--- src/rtl/axi_lite_slave_regs.sv ---
// axi_lite_slave_regs: AXI4-Lite register bank with byte-strobe writes and SLVERR on out-of-range addresses
module axi_lite_slave_regs #(
   parameter int ADDR_WIDTH = 32,
   parameter int NUM_REGS   = 8
) (
   input  logic                     ACLK,
   input  logic                     ARESET,
   input  logic                     AWVALID,
   output logic                     AWREADY,
   input  logic [ADDR_WIDTH-1:0]    i_AWADDR,
   input  logic [2:0]               AWPROT,
   input  logic                     WVALID,
   output logic                     WREADY,
   input  logic [31:0]              i_WDATA,
   input  logic [3:0]               i_WSTRB,
   output logic                     BVALID,
   input  logic                     BREADY,
   output logic [1:0]               o_BRESP,
   input  logic                     ARVALID,
   output logic                     ARREADY,
   input  logic [ADDR_WIDTH-1:0]    i_ARADDR,
   input  logic [2:0]               ARPROT,
   output logic                     RVALID,
   input  logic                     RREADY,
   output logic [31:0]              o_RDATA,
   output logic [1:0]               o_RRESP,
   output logic [32*NUM_REGS-1:0]   o_REGS
);
   localparam int IW = $clog2(NUM_REGS);
   typedef enum logic [1:0] {IDLE, HAVE_AW, HAVE_W, RESP} wstate_e;
   wstate_e state_q, state_d;
   logic [ADDR_WIDTH-1:0] aw_addr_q, wr_addr;
   logic [31:0] w_data_q, wr_data, rdata_q;
   logic [3:0] w_strb_q, wr_strb;
   logic [1:0] bresp_q, rresp_q;
   logic rvalid_q, aw_hs, w_hs, ar_hs, commit, wr_ok, rd_ok;
   logic [IW-1:0] wr_idx, rd_idx;
   logic [31:0] regs_q [NUM_REGS];
   logic unused_prot;
   assign unused_prot = ^{AWPROT, ARPROT};
   assign AWREADY = !ARESET && (state_q == IDLE || state_q == HAVE_W);
   assign WREADY  = !ARESET && (state_q == IDLE || state_q == HAVE_AW);
   assign ARREADY = !ARESET && !rvalid_q;
   assign BVALID  = state_q == RESP;
   assign o_BRESP = bresp_q;
   assign RVALID  = rvalid_q;
   assign o_RDATA = rdata_q;
   assign o_RRESP = rresp_q;
   assign aw_hs   = AWVALID && AWREADY;
   assign w_hs    = WVALID && WREADY;
   assign ar_hs   = ARVALID && ARREADY;
   // A channel that handshakes on the commit edge is used directly, not via its buffer
   always_comb begin
      wr_addr = aw_hs ? i_AWADDR : aw_addr_q;
      wr_data = w_hs ? i_WDATA : w_data_q;
      wr_strb = w_hs ? i_WSTRB : w_strb_q;
      wr_idx  = wr_addr[IW+1:2];
      rd_idx  = i_ARADDR[IW+1:2];
      wr_ok   = (wr_addr >> (IW + 2)) == '0;
      rd_ok   = (i_ARADDR >> (IW + 2)) == '0;
      commit  = (aw_hs || state_q == HAVE_AW) && (w_hs || state_q == HAVE_W);
      state_d = state_q;
      if (state_q == RESP) state_d = BREADY ? IDLE : RESP;
      else if (commit) state_d = RESP;
      else if (aw_hs || state_q == HAVE_AW) state_d = HAVE_AW;
      else if (w_hs || state_q == HAVE_W) state_d = HAVE_W;
      else state_d = IDLE;
   end
   always_ff @(posedge ACLK or posedge ARESET) begin
      if (ARESET) begin
         state_q   <= IDLE;
         aw_addr_q <= '0;
         w_data_q  <= '0;
         w_strb_q  <= '0;
         bresp_q   <= '0;
         rvalid_q  <= 1'b0;
         rdata_q   <= '0;
         rresp_q   <= '0;
         for (int i = 0; i < NUM_REGS; i++) regs_q[i] <= '0;
      end else begin
         state_q <= state_d;
         if (aw_hs) aw_addr_q <= i_AWADDR;
         if (w_hs) begin
            w_data_q <= i_WDATA;
            w_strb_q <= i_WSTRB;
         end
         if (commit) begin
            bresp_q <= wr_ok ? 2'b00 : 2'b10;
            if (wr_ok)
               for (int b = 0; b < 4; b++)
                  if (wr_strb[b]) regs_q[wr_idx][8*b +: 8] <= wr_data[8*b +: 8];
         end
         // regs_q here is the pre-write value, so a colliding read sees old data
         if (ar_hs) begin
            rvalid_q <= 1'b1;
            rdata_q  <= rd_ok ? regs_q[rd_idx] : '0;
            rresp_q  <= rd_ok ? 2'b00 : 2'b10;
         end else if (RREADY) begin
            rvalid_q <= 1'b0;
         end
      end
   end
   for (genvar k = 0; k < NUM_REGS; k++) begin : g_regs
      assign o_REGS[32*k +: 32] = regs_q[k];
   end
endmodule

--- config.mk ---
export PLATFORM = ihp-sg13g2
export DESIGN_NAME = axi_lite_slave_regs
export DESIGN_NICKNAME = d
export VERILOG_FILES = /design/src/rtl/axi_lite_slave_regs.sv
export SDC_FILE = /design/constraint.sdc
export NUM_CORES = 1
export LEC_CHECK = 0
export ABC_AREA = 1
export CORE_ASPECT_RATIO = 0.8
export CORE_MARGIN = 35
export CORE_UTILIZATION = 65
export CTS_CLUSTER_SIZE = 5
export DETAILED_ROUTE_END_ITERATION = 12
export DONT_BUFFER_PORTS = 1
export GPL_TIMING_DRIVEN = 0
export PLACE_DENSITY = 0.91
export REMOVE_ABC_BUFFERS = 1
export SYNTH_ARGS = -nofsm -noshare
export SYNTH_HDL_FRONTEND = slang
export SYNTH_SLANG_ARGS = --single-unit
--- constraint.sdc ---
create_clock -name ACLK -period 18.4 [get_ports ACLK]
set_input_delay 1.84 -clock ACLK [delete_from_list [all_inputs] [get_ports ACLK]]
set_output_delay 1.84 -clock ACLK [all_outputs]
set_load 0.1 [all_outputs]
==> impl_metrics.toml, run 1 <==
[hold_path]
min_to = "aw_addr_q[18]"
min_path_cells = 2
hold_path_class = "register to register"
hold_path.startpoint = "aw_addr_q[18]"

[placed_design]
hpwl_microns = 84000
port_buffers = 0
place_congestion = 0.575
place_ws_ns = 12.90
dp_cells = 2294

[global_route]
first_global_vias = 17100
metal2_usage_pct = 34.2
metal3_usage_pct = 21.9
grt_pass1_wl_microns = 154000
antenna_found_initial = 0
grt_start_max_net_pins = 66
grt.overflow.total = 0
grt.total_usage_pct = 14.6
use_metal4_pct = 3.96
top_usage_layer = "Metal2"

[timing]
worst_slack_ns = 13.11
worst_pin_slew_ns = 0.912
fmax_mhz = 189
hold_viol = 0
min_period_ns = 5.29
drv_fanout = 1
tns_ns = 0
finalCritPeriodShare_pct = 28.8
fin_worst_skew_ns = 0.0141
finalMaxSlewViolations = 0
final-setup-viol-count = 0
slew_headroom_pct = 63.6
rsz0062_at_grt = "false"

[routing]
wl_metal3_microns = 46400
ant_nets = 0
dr.pass1.iters = 5
vias_per_cell = 7.69
drc = 0
route.metal4.wl_microns = 14200
routed_wl_microns = 111000
metal2Wirelength_microns = 49700
drtIter0Drc = 1819
vias = 18400
wl_per_cell_microns = 46.2

[worst_setup_path]
path_cells = "inv_1 > nor3_1 > buf_1 > nor2_1 > nor2_1 > buf_1 > buf_1 > buf_1 > nand2_1 > nor2_1 > nand3_1 > nor2_2 > buf_1 > buf_1 > buf_1 > buf_1 > nand3_1 > nand2_2 > nand2_2"
crit_buf_inv = 9
cp_common_cell = "buf_1"
cp-start-kind = "input pin"
rr_startpoint = "state_q[1]"
path_depth = 19
r2r_end = "o_REGS[171]"
arrival_ns = 5.57
cp_data_required_time_ns = 18.68
max_stage_delay_ns = 0.70
startpoint = "WVALID"
reg2reg_depth = 18
critical_path.slowest_cell = "nand3_1"
endpoint_kind = "register"
worstSetupPathType = "input pin to register"
reg2reg_slack_ns = 14.34
critPathTopFamily = "simple AND/OR/NAND/NOR gates"
cp_max_fo = 8

[synth]
ys_warn_count = 1
synth_comb_area_leader = "simple AND/OR/NAND/NOR gates"
syn-cell-area_sq_um = 36400
avgSynthCellArea_sq_um = 16.5
synth_compound_area_share_pct = 6.55
ys_types = 27
synth-xor-area-share_pct = 0
synth-simple-area-share_pct = 32.3
ys_seq_area_share_pct = 48.3
ys_ff_latch = 359
netlist_instances = 2201
synth_mux_area_share_pct = 1.74

[floorplanning]
fp.dieH_microns = 282
rows = 55
die_width_microns = 335
tap_cells = 0
core-area_sq_um = 55000
dieArea_sq_um = 94300
pin_count = 410
start_util_pct = 66.2

[clocking]
post-cts-setup-buffers = 0
clkSlewWorstSetupHoldPaths_ns = 0.02
worstSkewPairLatency_ns = 0.41
clk_path_buf_depth = 3
cts_made_buffers = 89
hold_buffers = 0
cts_tree = "built"
cts-resized-gates = 0
cts_root_buf = "buf_8"
clock-sinks = 359
ctsHtreeMaxLevel = 4

[job]
maxCapViolCount = 0

[final_layout]
layout.cells.most_common_list = "nand2_2 (449), dfrbpq_1 (359), buf_1 (322), nand4_1 (258), nand2b_1 (148)"
drive_gt1_share_pct = 24.5
syn2layout_area_growth_pct = 9.59
fin_cells = 2392
antenna_cells = 0
final_common_cell = "nand2_2"
nets = 2498

[outcome]
failed_checks = "max-fanout violations"
status = "finished with violations"

[pwr]
vdd_drop_max_mv = 1.87
power_density_nw_per_um2 = 66.7
leakagePower_nw = 1290
-- metal layers --
metal / part of all wire (%) / up-vias
Metal1: - / 8035
Metal2: 45 / 8835
Metal3: 42 / 1480
Metal4: 13 / 43
Metal5: 0.23 / -
-- state kept, by name, indices dropped and copies added, names as in the netlist --
signal,cells
state_q,2
o_REGS,256
o_BRESP,1
RVALID,1
aw_addr_q,30
w_data_q,32
o_RDATA,32
o_RRESP,1
w_strb_q,4
-- synth_stat cells --
cell | count | area [sq um]
buf_2 | 15 | 136
nand4_1 | 258 | 2810
tielo | 1 | 7.26
nor3_2 | 1 | 16.3
nand3_1 | 116 | 1050
nand2b_1 | 148 | 1340
inv_1 | 122 | 664
buf_16 | 14 | 635
inv_4 | 9 | 98.0
nand2_1 | 144 | 1050
nand2_2 | 449 | 4890
inv_8 | 2 | 36.3
nor4_1 | 5 | 54.4
nand3b_1 | 3 | 38.1
nor2b_1 | 1 | 9.07
dfrbpq_1 | 359 | 17600
inv_2 | 1 | 7.26
nand2b_2 | 3 | 43.5
nor2_2 | 23 | 250
buf_8 | 38 | 896
buf_1 | 110 | 798
buf_4 | 53 | 769
o21ai_1 | 134 | 1220
nor2_1 | 25 | 181
a21oi_1 | 129 | 1170
mux2_1 | 35 | 635
nor3_1 | 3 | 27.2
-- worst register-to-register path, delay by kind of cell, from the launching register on --
kind,cells,stage delay (ns)
and+or+nand+nor,10,2.05
buffers and inverters,8,1.70
DFF,1,0.19
-- cells by family (layout without fill, tap and decap cells) --
family          count (synthesis)  after routing
simple gates                 1179           1179
buf+inv                       364            554
flops                         359            359
compound gates                263            263
mux                            35             35
other cells                     1              2
-- per-stage QoR --
step	utilization [%]	instance area (sq um)	hold WS, ns	power [mW]
6_report	72.6	39900	0.310	2.66
2_1_floorplan	-	33200	0.280	1.42
3_3_place_gp	60.4	33200	0.294	1.53
5_1_grt	72.6	39900	0.324	2.71
3_5_place_dp	64.6	35500	0.301	1.58
4_1_cts	72.6	39900	0.309	2.64
-- layout make-up --
class,instances,area (sq um)
tie,2,14.5
inverter,134,806
fill,2206,15100
sequential,359,17600
timing repair buffer,322,2340
clock inverter,1,5.44
clock buffer,97,4380
multi-input combinational,1477,14800
-- power by group --
part	switching [mW]	total [mW]	internal, mW
Clock	0.303	1.06	0.759
Sequential	0.0173	1.17	1.16
Combinational	0.323	0.426	0.103
-- worst max path at each step --
stage	end
final	o_REGS[171]
after global routing	o_REGS[110]
after CTS	o_REGS[208]
after detailed placement	o_REGS[208]
after global placement	o_REGS[241]
after floorplan	o_REGS[100]
Note: power is estimated with default switching activity, not from simulation.
==> run 2: changes to the inputs <==
--- a/config.mk
+++ b/config.mk
@@ -8,12 +8,12 @@
 export ABC_AREA = 1
 export CORE_ASPECT_RATIO = 0.8
 export CORE_MARGIN = 35
-export CORE_UTILIZATION = 65
+export CORE_UTILIZATION = 63
 export CTS_CLUSTER_SIZE = 5
 export DETAILED_ROUTE_END_ITERATION = 12
 export DONT_BUFFER_PORTS = 1
 export GPL_TIMING_DRIVEN = 0
-export PLACE_DENSITY = 0.91
+export PLACE_DENSITY = 0.88
 export REMOVE_ABC_BUFFERS = 1
 export SYNTH_ARGS = -nofsm -noshare
 export SYNTH_HDL_FRONTEND = slang
==> constraint.sdc (replaced) <==
create_clock -name ACLK -period 4.9 [get_ports ACLK]
set_input_delay 0.49 -clock ACLK [delete_from_list [all_inputs] [get_ports ACLK]]
set_output_delay 0.49 -clock ACLK [all_outputs]
set_load 0.1 [all_outputs]
==> run 2 against run 1 <==
The run still ends with max-fanout violations unresolved. Design area stayed put. Sequential share of layout area is the same. Via count about the same. Wire length is 0.37% higher. Combinational power rose to 3.8 times the previous value. First-iteration DRC count fell by 7.2%. Sequential power grew to 3.8 times the previous value. Flip-flop and latch count is the same. Clock skew shrank 0.0067 ns.
==> impl_metrics.toml, run 2 (synthesis results as in run 1) <==
[outcome]
status = "finished with violations"
failed_checks = "max-fanout violations"

[global_route]
grt.total_usage_pct = 14.4
grt_pass1_wl_microns = 155000
first_global_vias = 17100
grt.overflow.total = 0
antenna_found_initial = 0
grt_start_max_net_pins = 66

[floorplanning]
dieArea_sq_um = 96600
die_width_microns = 339
core-area_sq_um = 56800
pin_count = 410
fp.dieH_microns = 285
rows = 56
start_util_pct = 64.1
tap_cells = 0

[worst_setup_path]
arrival_ns = 4.46
reg2reg_slack_ns = 0.71
startpoint = "state_q[0]"
cp_data_required_time_ns = 5.17
cp_max_fo = 8
worstSetupPathType = "register to register"
endpoint = "o_REGS[196]"
endpoint_kind = "register"
cp-start-kind = "register"
r2r_end = "o_REGS[196]"
rr_startpoint = "state_q[0]"
reg2reg_depth = 22

[clocking]
post-cts-setup-buffers = 0
worstSkewPairLatency_ns = 0.40
cts_root_buf = "buf_8"
clock-sinks = 359
cts_made_buffers = 89
clk_path_buf_depth = 3
clkSlewWorstSetupHoldPaths_ns = 0.02
cts_tree = "built"
ctsHtreeMaxLevel = 4
hold_buffers = 0
cts-resized-gates = 0

[final_layout]
final_common_cell = "nand2_2"
syn2layout_area_growth_pct = 9.59
drive_gt1_share_pct = 24.5
antenna_cells = 0
largest_reg_flops = 256
nets = 2498
layout.cells.most_common_list = "nand2_2 (449), dfrbpq_1 (359), buf_1 (322), nand4_1 (258), nand2b_1 (148)"
fin_cells = 2392
final.fill_count = 2411

[placed_design]
hpwl_microns = 85100
port_buffers = 0
place_congestion = 0.576
dp_cells = 2294

[routing]
vias_per_cell = 7.69
wl_per_cell_microns = 46.4
drtIter0Drc = 1688
dr.pass1.iters = 5
vias = 18400
routed_wl_microns = 111000
drc = 0
ant_nets = 0

[timing]
fin_worst_skew_ns = 0.00738
finalMaxSlewViolations = 0
finalCritPeriodShare_pct = 85.4
fin_hold_ws_ns = 0.176
final-setup-viol-count = 0
rsz0062_at_grt = "false"
drv_fanout = 1
min_period_ns = 4.19
fmax_mhz = 239
slew_headroom_pct = 63.9
hold_viol = 0
worst_pin_slew_ns = 0.905

[pwr]
leakagePower_nw = 1390
power_density_nw_per_um2 = 251
total_power_mw = 10.0
vdd_drop_max_mv = 8.23

[job]
maxCapViolCount = 0

[hold_path]
hold_path_class = "input pin to register"
## run 2: cell counts in the layout (fill, tap and decap cells not counted)
No cell type changed its count.
## run 2: cell type report
type | instances | area, sq um | share of cell area, %
sequential | 359 | 17600 | 44.1
clock buffer | 97 | 4380 | 11.0
clock inverter | 1 | 5.44 | 0.0136
tie | 2 | 14.5 | 0.0364
inverter | 134 | 806 | 2.02
multi-input combinational | 1477 | 14800 | 37.0
timing repair buffer | 322 | 2340 | 5.86
## run 2: worst min path at each step
stage	startpoint	endpoint	slack, ns	cells past startpoint
2_1_floorplan	aw_addr_q[30]	aw_addr_q[30]	0.28	2
5_1_grt	RREADY	RVALID	0.13	1
3_5_place_dp	aw_addr_q[9]	aw_addr_q[9]	0.30	2
3_3_place_gp	aw_addr_q[30]	aw_addr_q[30]	0.29	2
4_1_cts	RREADY	RVALID	0.14	1
6_report	RREADY	RVALID	0.18	1
## run 2: per-layer routing
metal / global-route usage, % / routed length (microns) / vias up
Metal3: 22.2 / 47600 / 1520
Metal2: 34.5 / 50500 / 8783
Metal5: 0.0488 / 537 / -
Metal1: - / - / 8015
Metal4: 2.28 / 12300 / 69
## run 2: critical path, cell delays in order (launching register included)
cell,delay (ns)
dfrbpq_1,0.23
nor2_2,0.08
buf_1,0.46
nand2_2,0.25
buf_1,0.26
buf_1,0.21
buf_1,0.21
nand2_2,0.08
nand2_2,0.08
nor2_2,0.08
nand2_2,0.08
nor2_2,0.06
nand2_2,0.06
nor2_2,0.05
buf_1,0.20
buf_1,0.23
buf_1,0.22
buf_1,0.17
buf_1,0.20
buf_1,0.20
nand3_1,0.49
nand2_2,0.10
nand2_2,0.05
## run 2: power breakdown
group / switching (mW) / total (mW) / internal [mW]
clock: 1.14 / 3.99 / 2.85
sequential: 0.0671 / 4.41 / 4.34
combinational: 1.21 / 1.60 / 0.387
## run 2: metrics by stage
stage | TNS (ns) | util, % | cell area, sq um | setup slack (ns)
after floorplan | -1125.15 | - | 33200 | -2.47
after global placement | -2777.78 | 58.4 | 33200 | -6.63
after detailed placement | 0 | 62.5 | 35500 | 0.625
after CTS | 0 | 70.3 | 39900 | 0.791
after global routing | 0 | 70.3 | 39900 | 0.505
final | 0 | 70.3 | 39900 | 0.714
==> run 3: changes to the inputs <==
--- a/config.mk
+++ b/config.mk
@@ -13,7 +13,7 @@
 export DETAILED_ROUTE_END_ITERATION = 12
 export DONT_BUFFER_PORTS = 1
 export GPL_TIMING_DRIVEN = 0
-export PLACE_DENSITY = 0.88
+export PLACE_DENSITY = 0.82
 export REMOVE_ABC_BUFFERS = 1
 export SYNTH_ARGS = -nofsm -noshare
 export SYNTH_HDL_FRONTEND = slang
==> run 3 against run 2 <==
The flow still finishes with violations (max-fanout violations). Maximum frequency down 2.3%. First-iteration DRC count is 13% lower. Count of clock-buffer cells in the layout did not move. Combinational power hardly changed. Critical path depth grew 1. Largest power group unchanged. Power about the same. Utilization hardly changed. Sequential power about the same. Cell count grew 0.13%. Worst setup slack got worse by 0.10 ns. Highest routed layer unchanged. Wire length shrank 2.2%.
==> impl_metrics.toml, run 3 (synthesis results as in run 1) <==
[timing]
slew_headroom_pct = 61.9
fin_hold_ws_ns = 0.183
fmax_mhz = 233
drv_fanout = 1
hold_viol = 0
min_period_ns = 4.29
finalMaxSlewViolations = 0
fin_worst_skew_ns = 0.00601
final-setup-viol-count = 0
finalCritPeriodShare_pct = 87.5
worst_pin_slew_ns = 0.955
rsz0062_at_grt = "false"

[routing]
vias = 17800
routed_wl_microns = 109000
dr.pass1.iters = 5
ant_nets = 0
drc = 0
vias_per_cell = 7.44
wl_per_cell_microns = 45.3
drtIter0Drc = 1468

[global_route]
antenna_found_initial = 0
first_global_vias = 17000
grt_pass1_wl_microns = 153000
grt.total_usage_pct = 14.1
grt_start_max_net_pins = 66
grt.overflow.total = 0

[final_layout]
final_common_cell = "nand2_2"
syn2layout_area_growth_pct = 9.65
drive_gt1_share_pct = 24.4
layout.cells.most_common_list = "nand2_2 (449), dfrbpq_1 (359), buf_1 (325), nand4_1 (258), nand2b_1 (148)"
nets = 2501
fin_util_pct = 70.3
largest_reg_flops = 256
final.fill_count = 2470
design_area_sq_um = 39900
antenna_cells = 0

[worst_setup_path]
reg2reg_slack_ns = 0.61
max_stage_delay_ns = 0.49
cp_max_fo = 8
r2r_end = "o_REGS[193]"
reg2reg_depth = 23
cp-start-kind = "register"
arrival_ns = 4.56
critical_path.slowest_cell = "nand3_1"
endpoint_kind = "register"
worstSetupPathType = "register to register"
cp_data_required_time_ns = 5.18
cp_common_cell = "buf_1"
rr_startpoint = "state_q[0]"
path_cells = "nor2_2 > buf_1 > buf_1 > nand2_2 > buf_1 > buf_1 > buf_1 > buf_1 > buf_1 > nand2b_1 > nand2_1 > nand2_1 > nor2_1 > nand3_1 > nor2_2 > buf_1 > buf_1 > buf_1 > buf_1 > buf_1 > nand3_1 > nand2_2 > nand2_2"

[pwr]
vdd_drop_max_mv = 4.91
p_sw_share_pct = 24.1
power_density_nw_per_um2 = 250
clkPwrFrac_pct = 39.9
p_int_mw = 7.58
p_comb_share_pct = 16.0
p_switching_mw = 2.41
p_seq_share_pct = 44.1
leakagePower_nw = 1380

[hold_path]
hold_path_class = "input pin to register"
min_to = "RVALID"
hold_path.startpoint = "RREADY"
min_path_cells = 1

[clocking]
cts_root_buf = "buf_8"
worstSkewPairLatency_ns = 0.40
cts_tree = "built"
hold_buffers = 0
cts_made_buffers = 89
ctsHtreeMaxLevel = 4
clkSlewWorstSetupHoldPaths_ns = 0.02
clock-sinks = 359
clk_path_buf_depth = 3
post-cts-setup-buffers = 0
cts-resized-gates = 0

[placed_design]
hpwl_microns = 84400
place_congestion = 0.608
port_buffers = 0
placed_area_sq_um = 35500

[outcome]
failed_checks = "max-fanout violations"
status = "finished with violations"

[floorplanning]
die_width_microns = 339
fp.dieH_microns = 285
start_util_pct = 64.1
dieArea_sq_um = 96600
pin_count = 410
core-area_sq_um = 56800
rows = 56
tap_cells = 0

[job]
maxCapViolCount = 0
[run 3: power groups by stage]
stage / clock, mW / sequential, mW / combinational [mW]
final: 3.99 / 4.40 / 1.60
after detailed placement: 0 / 4.43 / 1.54
after global placement: 0 / 4.53 / 1.26
after floorplan: 0 / 4.49 / 0.860
after global routing: 4.08 / 4.41 / 1.70
after CTS: 3.96 / 4.40 / 1.55
[run 3: cell type report]
type	instances	area, sq um	area share (%)
inverter	134	806	2.02
tie	2	14.5	0.0364
sequential	359	17600	44.0
clock buffer	97	4380	11.0
timing repair buffer	325	2360	5.91
clock inverter	1	5.44	0.0136
multi-input combinational	1477	14800	37.0
[run 3: stage by stage]
stage          TNS [ns]  setup slack, ns  instances  power (mW)
3_5_place_dp          0            0.452       2297        5.97
6_report              0            0.613       2395        9.99
4_1_cts               0            0.646       2395        9.92
2_1_floorplan  -1125.15            -2.47       1972        5.35
5_1_grt               0            0.315       2395        10.2
3_3_place_gp   -2897.00            -7.03       1972        5.79
[run 3: worst max path at each step]
stage	start	endpoint	slack (ns)	cells after the start
after floorplan	WVALID	o_REGS[100]	-2.47	11
after global placement	ARESET	o_REGS[20]	-7.03	10
after detailed placement	ARESET	o_REGS[198]	0.45	23
after CTS	state_q[0]	o_REGS[193]	0.65	23
after global routing	state_q[0]	o_REGS[193]	0.32	23
final	state_q[0]	o_REGS[193]	0.61	23
[run 3: worst max-delay path, delay by kind of cell (launching register included)]
family	cells	cell delay, ns
DFF	1	0.24
and+or+nand+nor	11	1.24
buffers and inverters	12	2.67
[run 3: per-layer routing]
| layer | global-route usage [%] | part of all wire, % | routed length [microns] | up-vias |
|---|---|---|---|---|
| Metal1 | - | - | - | 8033 |
| Metal2 | 33.6 | 46 | 50100 | 8610 |
| Metal3 | 22.7 | 45 | 48900 | 1162 |
| Metal4 | 1.28 | 8.6 | 9280 | 25 |
| Metal5 | 0 | 0.21 | 233 | - |
